**src/rtl/divider_pkg.sv**
```systemverilog
// divider_pkg: shared state encoding, default width and magnitude helper for divider_seq.
package divider_pkg;
  localparam int DIV_WIDTH = 32;
  typedef enum logic [1:0] {IDLE = 2'd0, CALC = 2'd1, SIGN = 2'd2, DONE = 2'd3} div_state_t;
  function automatic logic [32:0] abs_ext(input logic signed [32:0] v);
    return v[32] ? 33'(-v) : v;
  endfunction
endpackage

```
**src/rtl/divider_seq_if.sv**
```systemverilog
// divider_seq_if: operand and result valid/ready handshakes of divider_seq.
interface divider_seq_if
  import divider_pkg::*;
#(parameter int WIDTH = DIV_WIDTH);
  logic             VALID_i;
  logic             READY_o;
  logic [WIDTH-1:0] DIN1_i;
  logic [WIDTH-1:0] DIN2_i;
  logic             VALID_o;
  logic             READY_i;
  logic [WIDTH-1:0] QUOT_o;
  logic [WIDTH-1:0] REM_o;
  logic             DIV0_o;
  modport master (output VALID_i, DIN1_i, DIN2_i, READY_i,
                  input  READY_o, VALID_o, QUOT_o, REM_o, DIV0_o);
  modport slave  (input  VALID_i, DIN1_i, DIN2_i, READY_i,
                  output READY_o, VALID_o, QUOT_o, REM_o, DIV0_o);
endinterface

```
**src/rtl/div_step.sv**
```systemverilog
// div_step: one restoring-division iteration; trial subtract is a ripple-carry add of ~divisor + 1.
module div_step #(
  parameter int W = 32
) (
  input  logic [W-1:0] i_rem,
  input  logic         i_bit,
  input  logic [W:0]   i_dvs,
  output logic [W-1:0] o_rem,
  output logic         o_q
);
  logic [W:0] w_sh, w_b, w_s, w_c;
  assign w_sh   = {i_rem, i_bit};
  assign w_b    = ~i_dvs;
  assign w_c[0] = 1'b1;
  for (genvar g = 0; g <= W; g++) begin : g_fa
    assign w_s[g] = w_sh[g] ^ w_b[g] ^ w_c[g];
    if (g < W) begin : g_cy
      assign w_c[g+1] = (w_sh[g] & w_b[g]) | (w_c[g] & (w_sh[g] ^ w_b[g]));
    end
  end
  // operands are below 2^W, so the top sum bit is the sign of the trial difference
  assign o_q   = ~w_s[W];
  assign o_rem = o_q ? w_s[W-1:0] : w_sh[W-1:0];
endmodule

```
**src/rtl/divider_seq.sv**
```systemverilog
// divider_seq: iterative signed divider, one quotient bit per clock with sign fix-up.
// Define DIVIDER_FAST_SPECIAL_EN to finish divide-by-zero and overflow without iterating.
module divider_seq
  import divider_pkg::*;
#(
  parameter int WIDTH = DIV_WIDTH
) (
  input  logic CLK_i,
  input  logic RSTn_i,
  divider_seq_if.slave bus
);
  localparam int CW = $clog2(WIDTH);
  localparam logic [1:0] S_IDLE = IDLE;
  localparam logic [1:0] S_CALC = CALC;
  localparam logic [1:0] S_SIGN = SIGN;
  localparam logic [1:0] S_DONE = DONE;
  logic [1:0]       r_state;
  logic [CW-1:0]    r_cnt;
  logic [WIDTH-1:0] r_rem, r_quot, r_quot_o, r_rem_o;
  logic [WIDTH:0]   r_dvs;
  logic             r_sign_q, r_sign_r, r_div0, r_div0_o, r_valid;
  logic [WIDTH-1:0] w_rem;
  logic             w_q, w_zero;
  assign w_zero = bus.DIN2_i == '0;
`ifdef DIVIDER_FAST_SPECIAL_EN
  logic w_ovf;
  assign w_ovf = (bus.DIN1_i == {1'b1, {(WIDTH-1){1'b0}}}) && (&bus.DIN2_i);
`endif
  div_step #(.W(WIDTH)) u_step (
    .i_rem(r_rem),
    .i_bit(r_quot[WIDTH-1]),
    .i_dvs(r_dvs),
    .o_rem(w_rem),
    .o_q  (w_q)
  );
  assign bus.READY_o = RSTn_i && (r_state == S_IDLE);
  assign bus.VALID_o = r_valid;
  assign bus.QUOT_o  = r_quot_o;
  assign bus.REM_o   = r_rem_o;
  assign bus.DIV0_o  = r_div0_o;
  always_ff @(posedge CLK_i) begin
    if (!RSTn_i) begin
      r_state  <= S_IDLE;
      r_cnt    <= '0;
      r_rem    <= '0;
      r_quot   <= '0;
      r_dvs    <= '0;
      r_sign_q <= 1'b0;
      r_sign_r <= 1'b0;
      r_div0   <= 1'b0;
      r_valid  <= 1'b0;
      r_quot_o <= '0;
      r_rem_o  <= '0;
      r_div0_o <= 1'b0;
    end else begin
      case (r_state)
        S_IDLE: if (bus.VALID_i) begin
          r_quot   <= WIDTH'(abs_ext(33'(signed'(bus.DIN1_i))));
          r_dvs    <= (WIDTH+1)'(abs_ext(33'(signed'(bus.DIN2_i))));
          // a zero divisor leaves an all-ones quotient that must not be negated
          r_sign_q <= !w_zero && (bus.DIN1_i[WIDTH-1] ^ bus.DIN2_i[WIDTH-1]);
          r_sign_r <= bus.DIN1_i[WIDTH-1];
          r_div0   <= w_zero;
          r_rem    <= '0;
          r_cnt    <= CW'(WIDTH-1);
          r_state  <= S_CALC;
`ifdef DIVIDER_FAST_SPECIAL_EN
          if (w_zero || w_ovf) begin
            r_quot  <= w_zero ? '1 : {1'b1, {(WIDTH-1){1'b0}}};
            r_rem   <= w_zero ? WIDTH'(abs_ext(33'(signed'(bus.DIN1_i)))) : '0;
            r_state <= S_SIGN;
          end
`endif
        end
        S_CALC: begin
          r_rem  <= w_rem;
          r_quot <= {r_quot[WIDTH-2:0], w_q};
          r_cnt  <= r_cnt - 1'b1;
          if (r_cnt == '0) r_state <= S_SIGN;
        end
        S_SIGN: begin
          r_quot_o <= r_sign_q ? -r_quot : r_quot;
          r_rem_o  <= r_sign_r ? -r_rem : r_rem;
          r_div0_o <= r_div0;
          r_valid  <= 1'b1;
          r_state  <= S_DONE;
        end
        default: if (bus.READY_i) begin
          r_valid <= 1'b0;
          r_state <= S_IDLE;
        end
      endcase
    end
  end
endmodule

```
**src/flat_wrapper.sv**
```systemverilog
// flat-port wrapper written by rule: the top's interface ports become plain ports
module divider_seq_flat import divider_pkg::*;
#(
  parameter int WIDTH = DIV_WIDTH
)
  (CLK_i, RSTn_i, bus_VALID_i, bus_DIN1_i, bus_DIN2_i, bus_READY_i, bus_READY_o, bus_VALID_o, bus_QUOT_o, bus_REM_o, bus_DIV0_o);
  divider_seq_if #(.WIDTH(WIDTH)) bus_i ();
  input  logic CLK_i;
  input  logic RSTn_i;
  input wire logic [$bits(bus_i.VALID_i)-1:0] bus_VALID_i;
  input wire logic [$bits(bus_i.DIN1_i)-1:0] bus_DIN1_i;
  input wire logic [$bits(bus_i.DIN2_i)-1:0] bus_DIN2_i;
  input wire logic [$bits(bus_i.READY_i)-1:0] bus_READY_i;
  output wire logic [$bits(bus_i.READY_o)-1:0] bus_READY_o;
  output wire logic [$bits(bus_i.VALID_o)-1:0] bus_VALID_o;
  output wire logic [$bits(bus_i.QUOT_o)-1:0] bus_QUOT_o;
  output wire logic [$bits(bus_i.REM_o)-1:0] bus_REM_o;
  output wire logic [$bits(bus_i.DIV0_o)-1:0] bus_DIV0_o;
  assign bus_i.VALID_i = bus_VALID_i;
  assign bus_i.DIN1_i = bus_DIN1_i;
  assign bus_i.DIN2_i = bus_DIN2_i;
  assign bus_i.READY_i = bus_READY_i;
  assign bus_READY_o = bus_i.READY_o;
  assign bus_VALID_o = bus_i.VALID_o;
  assign bus_QUOT_o = bus_i.QUOT_o;
  assign bus_REM_o = bus_i.REM_o;
  assign bus_DIV0_o = bus_i.DIV0_o;
  divider_seq #(.WIDTH(WIDTH)) u_core (.CLK_i(CLK_i), .RSTn_i(RSTn_i), .bus(bus_i));
endmodule
```
**config.mk**
```make
export PLATFORM = asap7
export DESIGN_NAME = divider_seq_flat
export DESIGN_NICKNAME = d
export VERILOG_FILES = /design/src/rtl/divider_pkg.sv /design/src/rtl/divider_seq_if.sv /design/src/rtl/div_step.sv /design/src/rtl/divider_seq.sv /design/src/flat_wrapper.sv
export SDC_FILE = /design/constraint.sdc
export NUM_CORES = 1
export LEC_CHECK = 0
export BUFFER_PORTS_ARGS = -buffer_cell BUFx2_ASAP7_75t_R
export CAP_MARGIN = 25
export CORE_MARGIN = 1.2
export CORE_UTILIZATION = 35
export CORNER = WC
export DETAILED_ROUTE_END_ITERATION = 6
export PLACE_DENSITY = 0.53
export SYNTH_ARGS = -nofsm -noshare
export SYNTH_HDL_FRONTEND = slang
export SYNTH_SLANG_ARGS = --single-unit
```
**constraint.sdc**
```tcl
# times in ps, capacitances in fF
create_clock -name CLK_i -period 2800 [get_ports CLK_i]
set_input_delay 560 -clock CLK_i [delete_from_list [all_inputs] [get_ports CLK_i]]
set_output_delay 560 -clock CLK_i [all_outputs]
set_load 0.5 [all_outputs]
```
==> impl_metrics.ini, run 1 <==
[placed_design]
placed_cells = 1483
place_area_um2 = 168
hpwl_um = 2830
io_buffers = 134
dp_slack_ps = 364
gp_congestion = 0.549

[synth]
syn_area_um2 = 164
yosysWarnings = 1
syn_nets = 1423
yosysSeqAreaShare_pct = 30.7
syn_avg_cell_area_um2 = 0.124
synth_cell_types = 34
synth_ff_type = DFFHQNx1
async_reset_ff_share_pct = 0
synth-seq-cells = 172
synth_cells = 1324

[die]
die_h_um = 24.0
start_util_pct = 35.6
row_count = 79
ioPinCount = 135
core_um2 = 460
fp.dieW_um = 24.0
design.die.area_um2 = 577

[cells_and_area]
nFillCells = 2311
final_cell_mix = 170 x DFFHQNx1, 155 x INVx1, 146 x BUFx2
fin_area_um2 = 176
stdcell_count = 1515
final_nets = 1443
diodes = 0
syn_to_final_growth_pct = 7.63
drive_gt1_share_pct = 37.4
layout_commonest_cell = DFFHQNx1

[pwr]
power-per-cell-area_mw_per_mm2 = 1800
p_leak_uw = 2.15
vdd_drop_max_mv = 0.741

[sta]
skew_ps = 9.65
fmax_mhz = 412
period_needed_ps = 2428
fin_setup_tns_ps = 0
slew_headroom_pct = 19.8
rsz0062_at_grt = no
worst_slew_pin_slew_ps = 257
setup_ws_ps = 372
finalMaxSlewViolations = 0
finalCritPeriodShare_pct = 86.7
finalSetupViolations = 0
hold_violations = 0

[clocking]
h-tree-depth = 4
cts_root_buf = BUFx8
cts_resized = 0
numCtsBuffers = 17
path_clk_slew_ps = 20
cts_setup_buffers = 0
ctsHoldBuffers = 0
cts_tree = built
clkSinkCount = 172
ctsLongestPathBuffers = 2
insertion_delay_ps = 116

[setup_path]
crit_family = adder cells
critPathLaunchType = register
crit_buf_inv = 31
r2r_start = u_core.r_rem[0]
rr_worst_depth = 66
crit_fanout = 19
cp_common_cell = FAx1
cp.arrival_ps = 2532
worstSetupPathType = reg -> reg
r2r_end = u_core.r_rem[16]
critical-path-max-stage-delay_ps = 126
rrSetupSlack_ps = 372
required_ps = 2903
cp_slowest_cell = XOR2x2
end_kind = register

[worst_hold_path]
hold_path_class = reg -> reg
hp-start = u_core.bus.REM_o[26]
hold_end = u_core.bus.REM_o[26]
min_path_cells = 1

[global_route]
grt_overflow_total = 0
track_usage_pct = 7.72
grt_pass1_vias = 9994
grt_max_degree = 75
grt_pass1_wl_um = 5730

[detailed_routing]
via_per_inst = 7.51
num_vias = 11400
drt_iter0_markers = 251
firstDrtPassIters = 4
routed_wl_um = 3730
drc = 0
wire_per_inst_um = 2.46
ant_nets = 0

[outcome]
status = complete, no violations

[run]
maxCapViolCount = 0
## cells by family after synthesis
family                     count (synthesis)  share of synthesized area [%]
AOI/OAI and AO/OA                        370                           25.4
and+or+nand+nor                          346                           19.3
buffers and inverters                    304                           10.8
DFF                                      172                           30.7
xor gates and xnor gates                 101                           9.90
adders and majority gates                 31                           3.87
## power by group
group          internal, uW  leakage, uW  switching (uW)
Clock                  36.8        0.147            26.3
Combinational          80.2         1.55            84.9
Sequential             72.7        0.457            13.2
Total                   190         2.15             124
## flip-flops by register name, indices dropped and copies added (netlist names), 2 cells and up
name / cells
u_core.bus.QUOT_o: 32
u_core.bus.REM_o: 32
u_core.r_dvs: 32
u_core.r_quot: 32
u_core.r_rem: 32
u_core.r_cnt: 5
u_core.r_state: 2
## cell type report
class	instances	area, um2	share of cell area (%)
Multi-Input combinational cell	848	95.8	54.4
Sequential cell	172	50.2	28.5
Timing Repair Buffer	149	10.9	6.22
Inverter	156	6.84	3.88
Clock buffer	21	5.86	3.33
Tap cell	158	4.61	2.62
Clock inverter	11	1.84	1.04
## stage by stage
step / hold WS, ps / utilization (%) / total power [uW]
final: 76.9 / 38.3 / 316
after global routing: 79.0 / 38.3 / 330
after CTS: 77.8 / 38.3 / 318
after detailed placement: 77.7 / 36.6 / 255
after global placement: 77.0 / 36.6 / 255
after floorplan: 74.5 / - / 240
## metal layers
layer	vias to the layer above	global-route usage (%)	wire, um
M1	4455	-	-
M2	6278	20.9	1810
M6	0	0	0
M7	-	0	0
M5	0	1.99	105
M4	97	2.40	300
M3	542	12.8	1510
## how the worst max path moves through the flow
stage / startpoint / end / slack [ps] / depth (start not counted)
6_report: u_core.r_rem[0] / u_core.r_rem[16] / 372 / 66
5_1_grt: u_core.r_rem[0] / u_core.r_rem[13] / 206 / 66
4_1_cts: u_core.r_rem[0] / u_core.r_rem[21] / 341 / 66
3_5_place_dp: u_core.r_rem[0] / u_core.r_rem[21] / 364 / 66
3_3_place_gp: u_core.r_rem[0] / u_core.r_rem[24] / 381 / 66
2_1_floorplan: u_core.r_rem[0] / u_core.r_rem[31] / 568 / 66
## synthesized netlist by cell type, types with 4 or more instances
library cell,count,share of area (%)
OA31x2,6,0.80
NOR2x1,20,1.1
OR2x2,16,0.86
AO22x2,4,0.36
INVx1,156,4.2
FAx1,31,3.9
AO32x1,36,2.6
NAND2x1,95,5.1
OA21x2,74,4.6
AO21x1,99,5.3
AND2x2,64,3.4
AND4x1,19,1.2
OAI21x1,20,1.4
OAI22x1,41,3.7
XOR2x2,34,3.3
OR5x1,7,0.50
OA211x2,54,3.9
XNOR2x2,67,6.6
OR4x1,15,0.94
BUFx2,145,6.5
AND3x1,40,2.1
AND5x1,15,1.1
AOI21x1,24,1.7
OR3x1,52,2.8
DFFHQNx1,172,31
Note: power is estimated with default switching activity, not from simulation.
==> inputs of run 2 (changes only) <==
--- a/config.mk
+++ b/config.mk
@@ -11,7 +11,6 @@
 export CORE_UTILIZATION = 35
 export CORNER = WC
 export DETAILED_ROUTE_END_ITERATION = 6
-export PLACE_DENSITY = 0.53
 export SYNTH_ARGS = -nofsm -noshare
 export SYNTH_HDL_FRONTEND = slang
 export SYNTH_SLANG_ARGS = --single-unit
==> constraint.sdc (replaced) <==
# times in ps, capacitances in fF
create_clock -name CLK_i -period 2880 [get_ports CLK_i]
set_input_delay 576 -clock CLK_i [delete_from_list [all_inputs] [get_ports CLK_i]]
set_output_delay 576 -clock CLK_i [all_outputs]
set_load 0.5 [all_outputs]
==> run 2 against run 1 <==
  * Clock power grew 6.5%
  * Highest routed layer unchanged
  * Cell area rose by 0.12%
  * Worst setup slack improved by 110 ps
==> impl_metrics.ini, run 2 (synthesized netlist as in run 1, its figures left out) <==
[outcome]
status = complete, no violations

[cells_and_area]
final_cell_mix = 170 x DFFHQNx1, 155 x INVx1, 144 x BUFx2
diodes = 0
seqCellArea_um2 = 50.2
layout_commonest_cell = DFFHQNx1
multiInputGateArea_um2 = 95.8
final_nets = 1440
nFillCells = 2221
drive_gt1_share_pct = 37.2
syn_to_final_growth_pct = 7.76
utilization_pct = 38.3

[detailed_routing]
wl_m2_um = 1660
drc = 0
ant_nets = 0
num_vias = 11400
via_per_inst = 7.53
drt_iter0_markers = 380
wire_per_inst_um = 2.39
route.m3.wl_um = 1520
routed_wl_um = 3610
firstDrtPassIters = 4
m4_length_um = 314

[clocking]
ctsHoldBuffers = 0
cts_tree = built
ctsLongestPathBuffers = 2
clkSinkCount = 172
cts_root_buf = BUFx8
insertion_delay_ps = 115
numCtsBuffers = 17
h-tree-depth = 4
path_clk_slew_ps = 19
cts_resized = 0
cts_setup_buffers = 0

[sta]
fmax_mhz = 417
hold_violations = 0
finalMaxSlewViolations = 0
fin_setup_tns_ps = 0
slew_headroom_pct = 16.1
period_needed_ps = 2399
worst_slew_pin_slew_ps = 269
finalCritPeriodShare_pct = 83.3
rsz0062_at_grt = no
skew_ps = 10.3
finalSetupViolations = 0

[die]
design.die.area_um2 = 577
die_h_um = 24.0
core_um2 = 460
row_count = 79
ioPinCount = 135
start_util_pct = 35.6
fp.dieW_um = 24.0

[setup_path]
cp_common_cell = FAx1
required_ps = 2969
end_kind = register
r2r_start = u_core.r_rem[0]
worstSetupPathType = reg -> reg
critPathLaunchType = register
crit_family = adder cells
crit_buf_inv = 30
critical-path-max-stage-delay_ps = 132
cp-startpoint = u_core.r_rem[0]
crit_fanout = 33
cp.arrival_ps = 2488
cp_slowest_cell = XNOR2x2

[placed_design]
io_buffers = 134
hpwl_um = 2750
gp_congestion = 0.535

[global_route]
grt_max_degree = 87
grt_pass1_wl_um = 5570
grt_overflow_total = 0
grt_pass1_vias = 9942
track_usage_pct = 7.45

[pwr]
vdd_drop_max_mv = 0.909
p_leak_uw = 2.17
power-per-cell-area_mw_per_mm2 = 1790

[worst_hold_path]
hold_path_class = reg -> reg
hp-start = u_core.bus.REM_o[27]

[run]
maxCapViolCount = 0
==> run 2: cell types whose count changed in the layout (fill, tap and decap cells not counted), sizes merged <==
cell / change
BUF: +1
INV: -2
CKINVDC: -2
==> run 2: cell type report <==
cell class                 instances  area share, %
tap                              158           2.61
timing repair buffer             146           6.08
clock inverter                     7          0.513
sequential                       172           28.5
inverter                         156           3.88
multi-input combinational        848           54.3
clock buffer                      25           4.10
==> run 2: stage by stage <==
step | hold WS [ps] | area, um2 | power, uW | instances | setup slack [ps]
floorplan | 74.5 | 164 | 234 | 1324 | 648
global placement | 76.6 | 168 | 247 | 1480 | 480
detailed placement | 77.3 | 168 | 249 | 1480 | 466
CTS | 77.4 | 176 | 316 | 1512 | 456
global route | 78.7 | 176 | 327 | 1512 | 340
finish | 76.7 | 176 | 315 | 1512 | 481
==> run 2: routing by layer <==
layer	global-route usage [%]	vias to the layer above	share of wire, %
M3	12.6	590	42
M5	2.15	0	3.3
M6	0	0	0
M1	-	4449	-
M7	0	-	0
M4	2.54	106	8.7
M2	19.5	6237	46
==> run 2: final timing paths <==
kind,end,slack [ps],cells past startpoint
max,u_core.r_rem[30],481,66
min,u_core.bus.REM_o[27],77,1
max reg2reg,u_core.r_rem[30],481,66
min reg2reg,u_core.bus.REM_o[27],77,1
==> run 2: report_power, final <==
group | total, uW | internal, uW | switching, uW
clock | 67.3 | 43.1 | 24.0
combinational | 164 | 80.0 | 82.0
sequential | 83.9 | 70.7 | 12.7
total | 315 | 194 | 119
==> inputs of run 3 (changes only) <==
==> constraint.sdc (replaced) <==
# times in ps, capacitances in fF
create_clock -name CLK_i -period 1958 [get_ports CLK_i]
set_input_delay 391.6 -clock CLK_i [delete_from_list [all_inputs] [get_ports CLK_i]]
set_output_delay 391.6 -clock CLK_i [all_outputs]
set_load 0.5 [all_outputs]
==> run 3 against run 2 <==
  * The run now ends with negative setup slack unresolved
  * Power increased by 54%
  * Via count about the same
  * Utilization rose by 0.70 points
  * Combinational power grew 57%
  * Worst setup slack got worse by 800 ps
  * Critical endpoint is now u_core.r_rem[16]
  * Largest cell class unchanged
==> impl_metrics.ini, run 3 (synthesized netlist as in run 1, its figures left out) <==
[worst_hold_path]
hold_path_class = reg -> reg
hold_end = u_core.bus.REM_o[20]
hp-start = u_core.bus.REM_o[20]
min_path_cells = 1

[pwr]
pwr-share-seq_pct = 25.1
vdd_drop_max_mv = 1.26
p_leak_uw = 2.24
power-per-cell-area_mw_per_mm2 = 2700
power_uw = 485
switching_share_pct = 37.2
switching_power_uw = 180
p_int_uw = 303
combPwrFrac_pct = 53.0
p_clk_share_pct = 21.9

[sta]
fin_setup_tns_ps = -10338
slew_headroom_pct = 26.3
period_needed_ps = 2279
rsz0062_at_grt = yes
setup_ws_ps = -321
finalMaxSlewViolations = 0
worst_slew_pin_slew_ps = 236
finalCritPeriodShare_pct = 116
hold_violations = 0
skew_ps = 11.1
holdWs_ps = 77.1
finalSetupViolations = 33
fmax_mhz = 439

[setup_path]
critPathLaunchType = register
r2r_end = u_core.r_rem[16]
required_ps = 2048
crit_buf_inv = 31
cp.arrival_ps = 2369
r2r_start = u_core.r_dvs[0]
worstSetupPathType = reg -> reg
critical-path-max-stage-delay_ps = 79
cp_slowest_cell = DFFHQNx1
rr_worst_depth = 67
cp_common_cell = FAx1
rrSetupSlack_ps = -321
crit_fanout = 9
end_kind = register
crit_family = adder cells

[global_route]
grt_max_degree = 95
grt_pass1_wl_um = 5730
grt_pass1_vias = 10100
track_usage_pct = 7.64
grt_overflow_total = 0

[die]
core_um2 = 460
design.die.area_um2 = 577
fp.dieW_um = 24.0
ioPinCount = 135
row_count = 79
die_h_um = 24.0
start_util_pct = 35.6

[clocking]
cts_tree = built
cts_root_buf = BUFx8
ctsHoldBuffers = 0
h-tree-depth = 4
path_clk_slew_ps = 20
ctsLongestPathBuffers = 2
insertion_delay_ps = 117
clkSinkCount = 172
numCtsBuffers = 17

[detailed_routing]
firstDrtPassIters = 4
routed_wl_um = 3690
drt_iter0_markers = 226
ant_nets = 0
num_vias = 11400
wire_per_inst_um = 2.40
via_per_inst = 7.39
drc = 0

[placed_design]
gp_congestion = 0.538
hpwl_um = 2860
dp_slack_ps = -337
io_buffers = 134
placed_cells = 1504

[run]
maxCapViolCount = 0

[cells_and_area]
drive_gt1_share_pct = 38.5
final_cell_mix = 170 x DFFHQNx1, 163 x BUFx2, 154 x INVx1
diodes = 0
syn_to_final_growth_pct = 9.72
layout_commonest_cell = DFFHQNx1
stdcell_count = 1539
final_nets = 1467

[outcome]
violations = negative setup slack
status = complete, but fails checks
[run 3: area by class of cell]
type,instances,area (um2)
Clock inverter,6,0.787
Inverter,156,6.85
Tap cell,158,4.61
Sequential cell,172,50.2
Multi-Input combinational cell,848,95.8
Timing Repair Buffer,173,13.3
Clock buffer,26,8.00
Fill cell,2288,280
[run 3: worst register-to-register path: cells and delay by family (launching register included)]
kind            cells  stage delay (ps)
flops               1               79
fa+ha+maj          31             1100
buf+inv            31              881
compound gates      1               40
xor+xnor            1               76
simple gates        3               77
[run 3: power groups by stage]
stage / Sequential (uW) / Combinational [uW] / Clock, uW
after global routing: 123 / 271 / 111
after CTS: 122 / 253 / 107
after detailed placement: 124 / 252 / 0
after floorplan: 119 / 231 / 0
final: 122 / 257 / 107
after global placement: 124 / 250 / 0
[run 3: how the worst max path moves through the flow]
stage | startpoint | to | slack [ps] | cells after the start
after floorplan | u_core.r_dvs[0] | u_core.r_rem[31] | -230 | 67
after global placement | u_core.r_dvs[0] | u_core.r_rem[15] | -287 | 67
after detailed placement | u_core.r_dvs[0] | u_core.r_rem[15] | -337 | 67
after CTS | u_core.r_dvs[0] | u_core.r_rem[21] | -337 | 67
after global routing | u_core.r_dvs[0] | u_core.r_rem[15] | -475 | 67
final | u_core.r_dvs[0] | u_core.r_rem[16] | -321 | 67
[run 3: routing by layer]
layer	global-route usage, %	part of all wire [%]	vias up	wire length, um
M5	1.92	2.8	4	103
M2	20.6	47	6280	1750
M3	12.1	40	515	1470
M7	0	0	-	0
M4	3.19	10	78	369
M1	-	-	4501	-
M6	0	0	0	0
[run 3: through the flow]
stage	utilization, %	instance area [um2]
final	39.0	179
after global routing	39.0	179
after floorplan	-	164
after global placement	37.1	170
after detailed placement	37.1	170
after CTS	39.0	179
[run 3: timing repair]
item	4_1_cts	5_1_grt
pin swaps	2	0
setup buffers	2	1
resized for setup	0	2
endpoints found under the setup margin	33	33
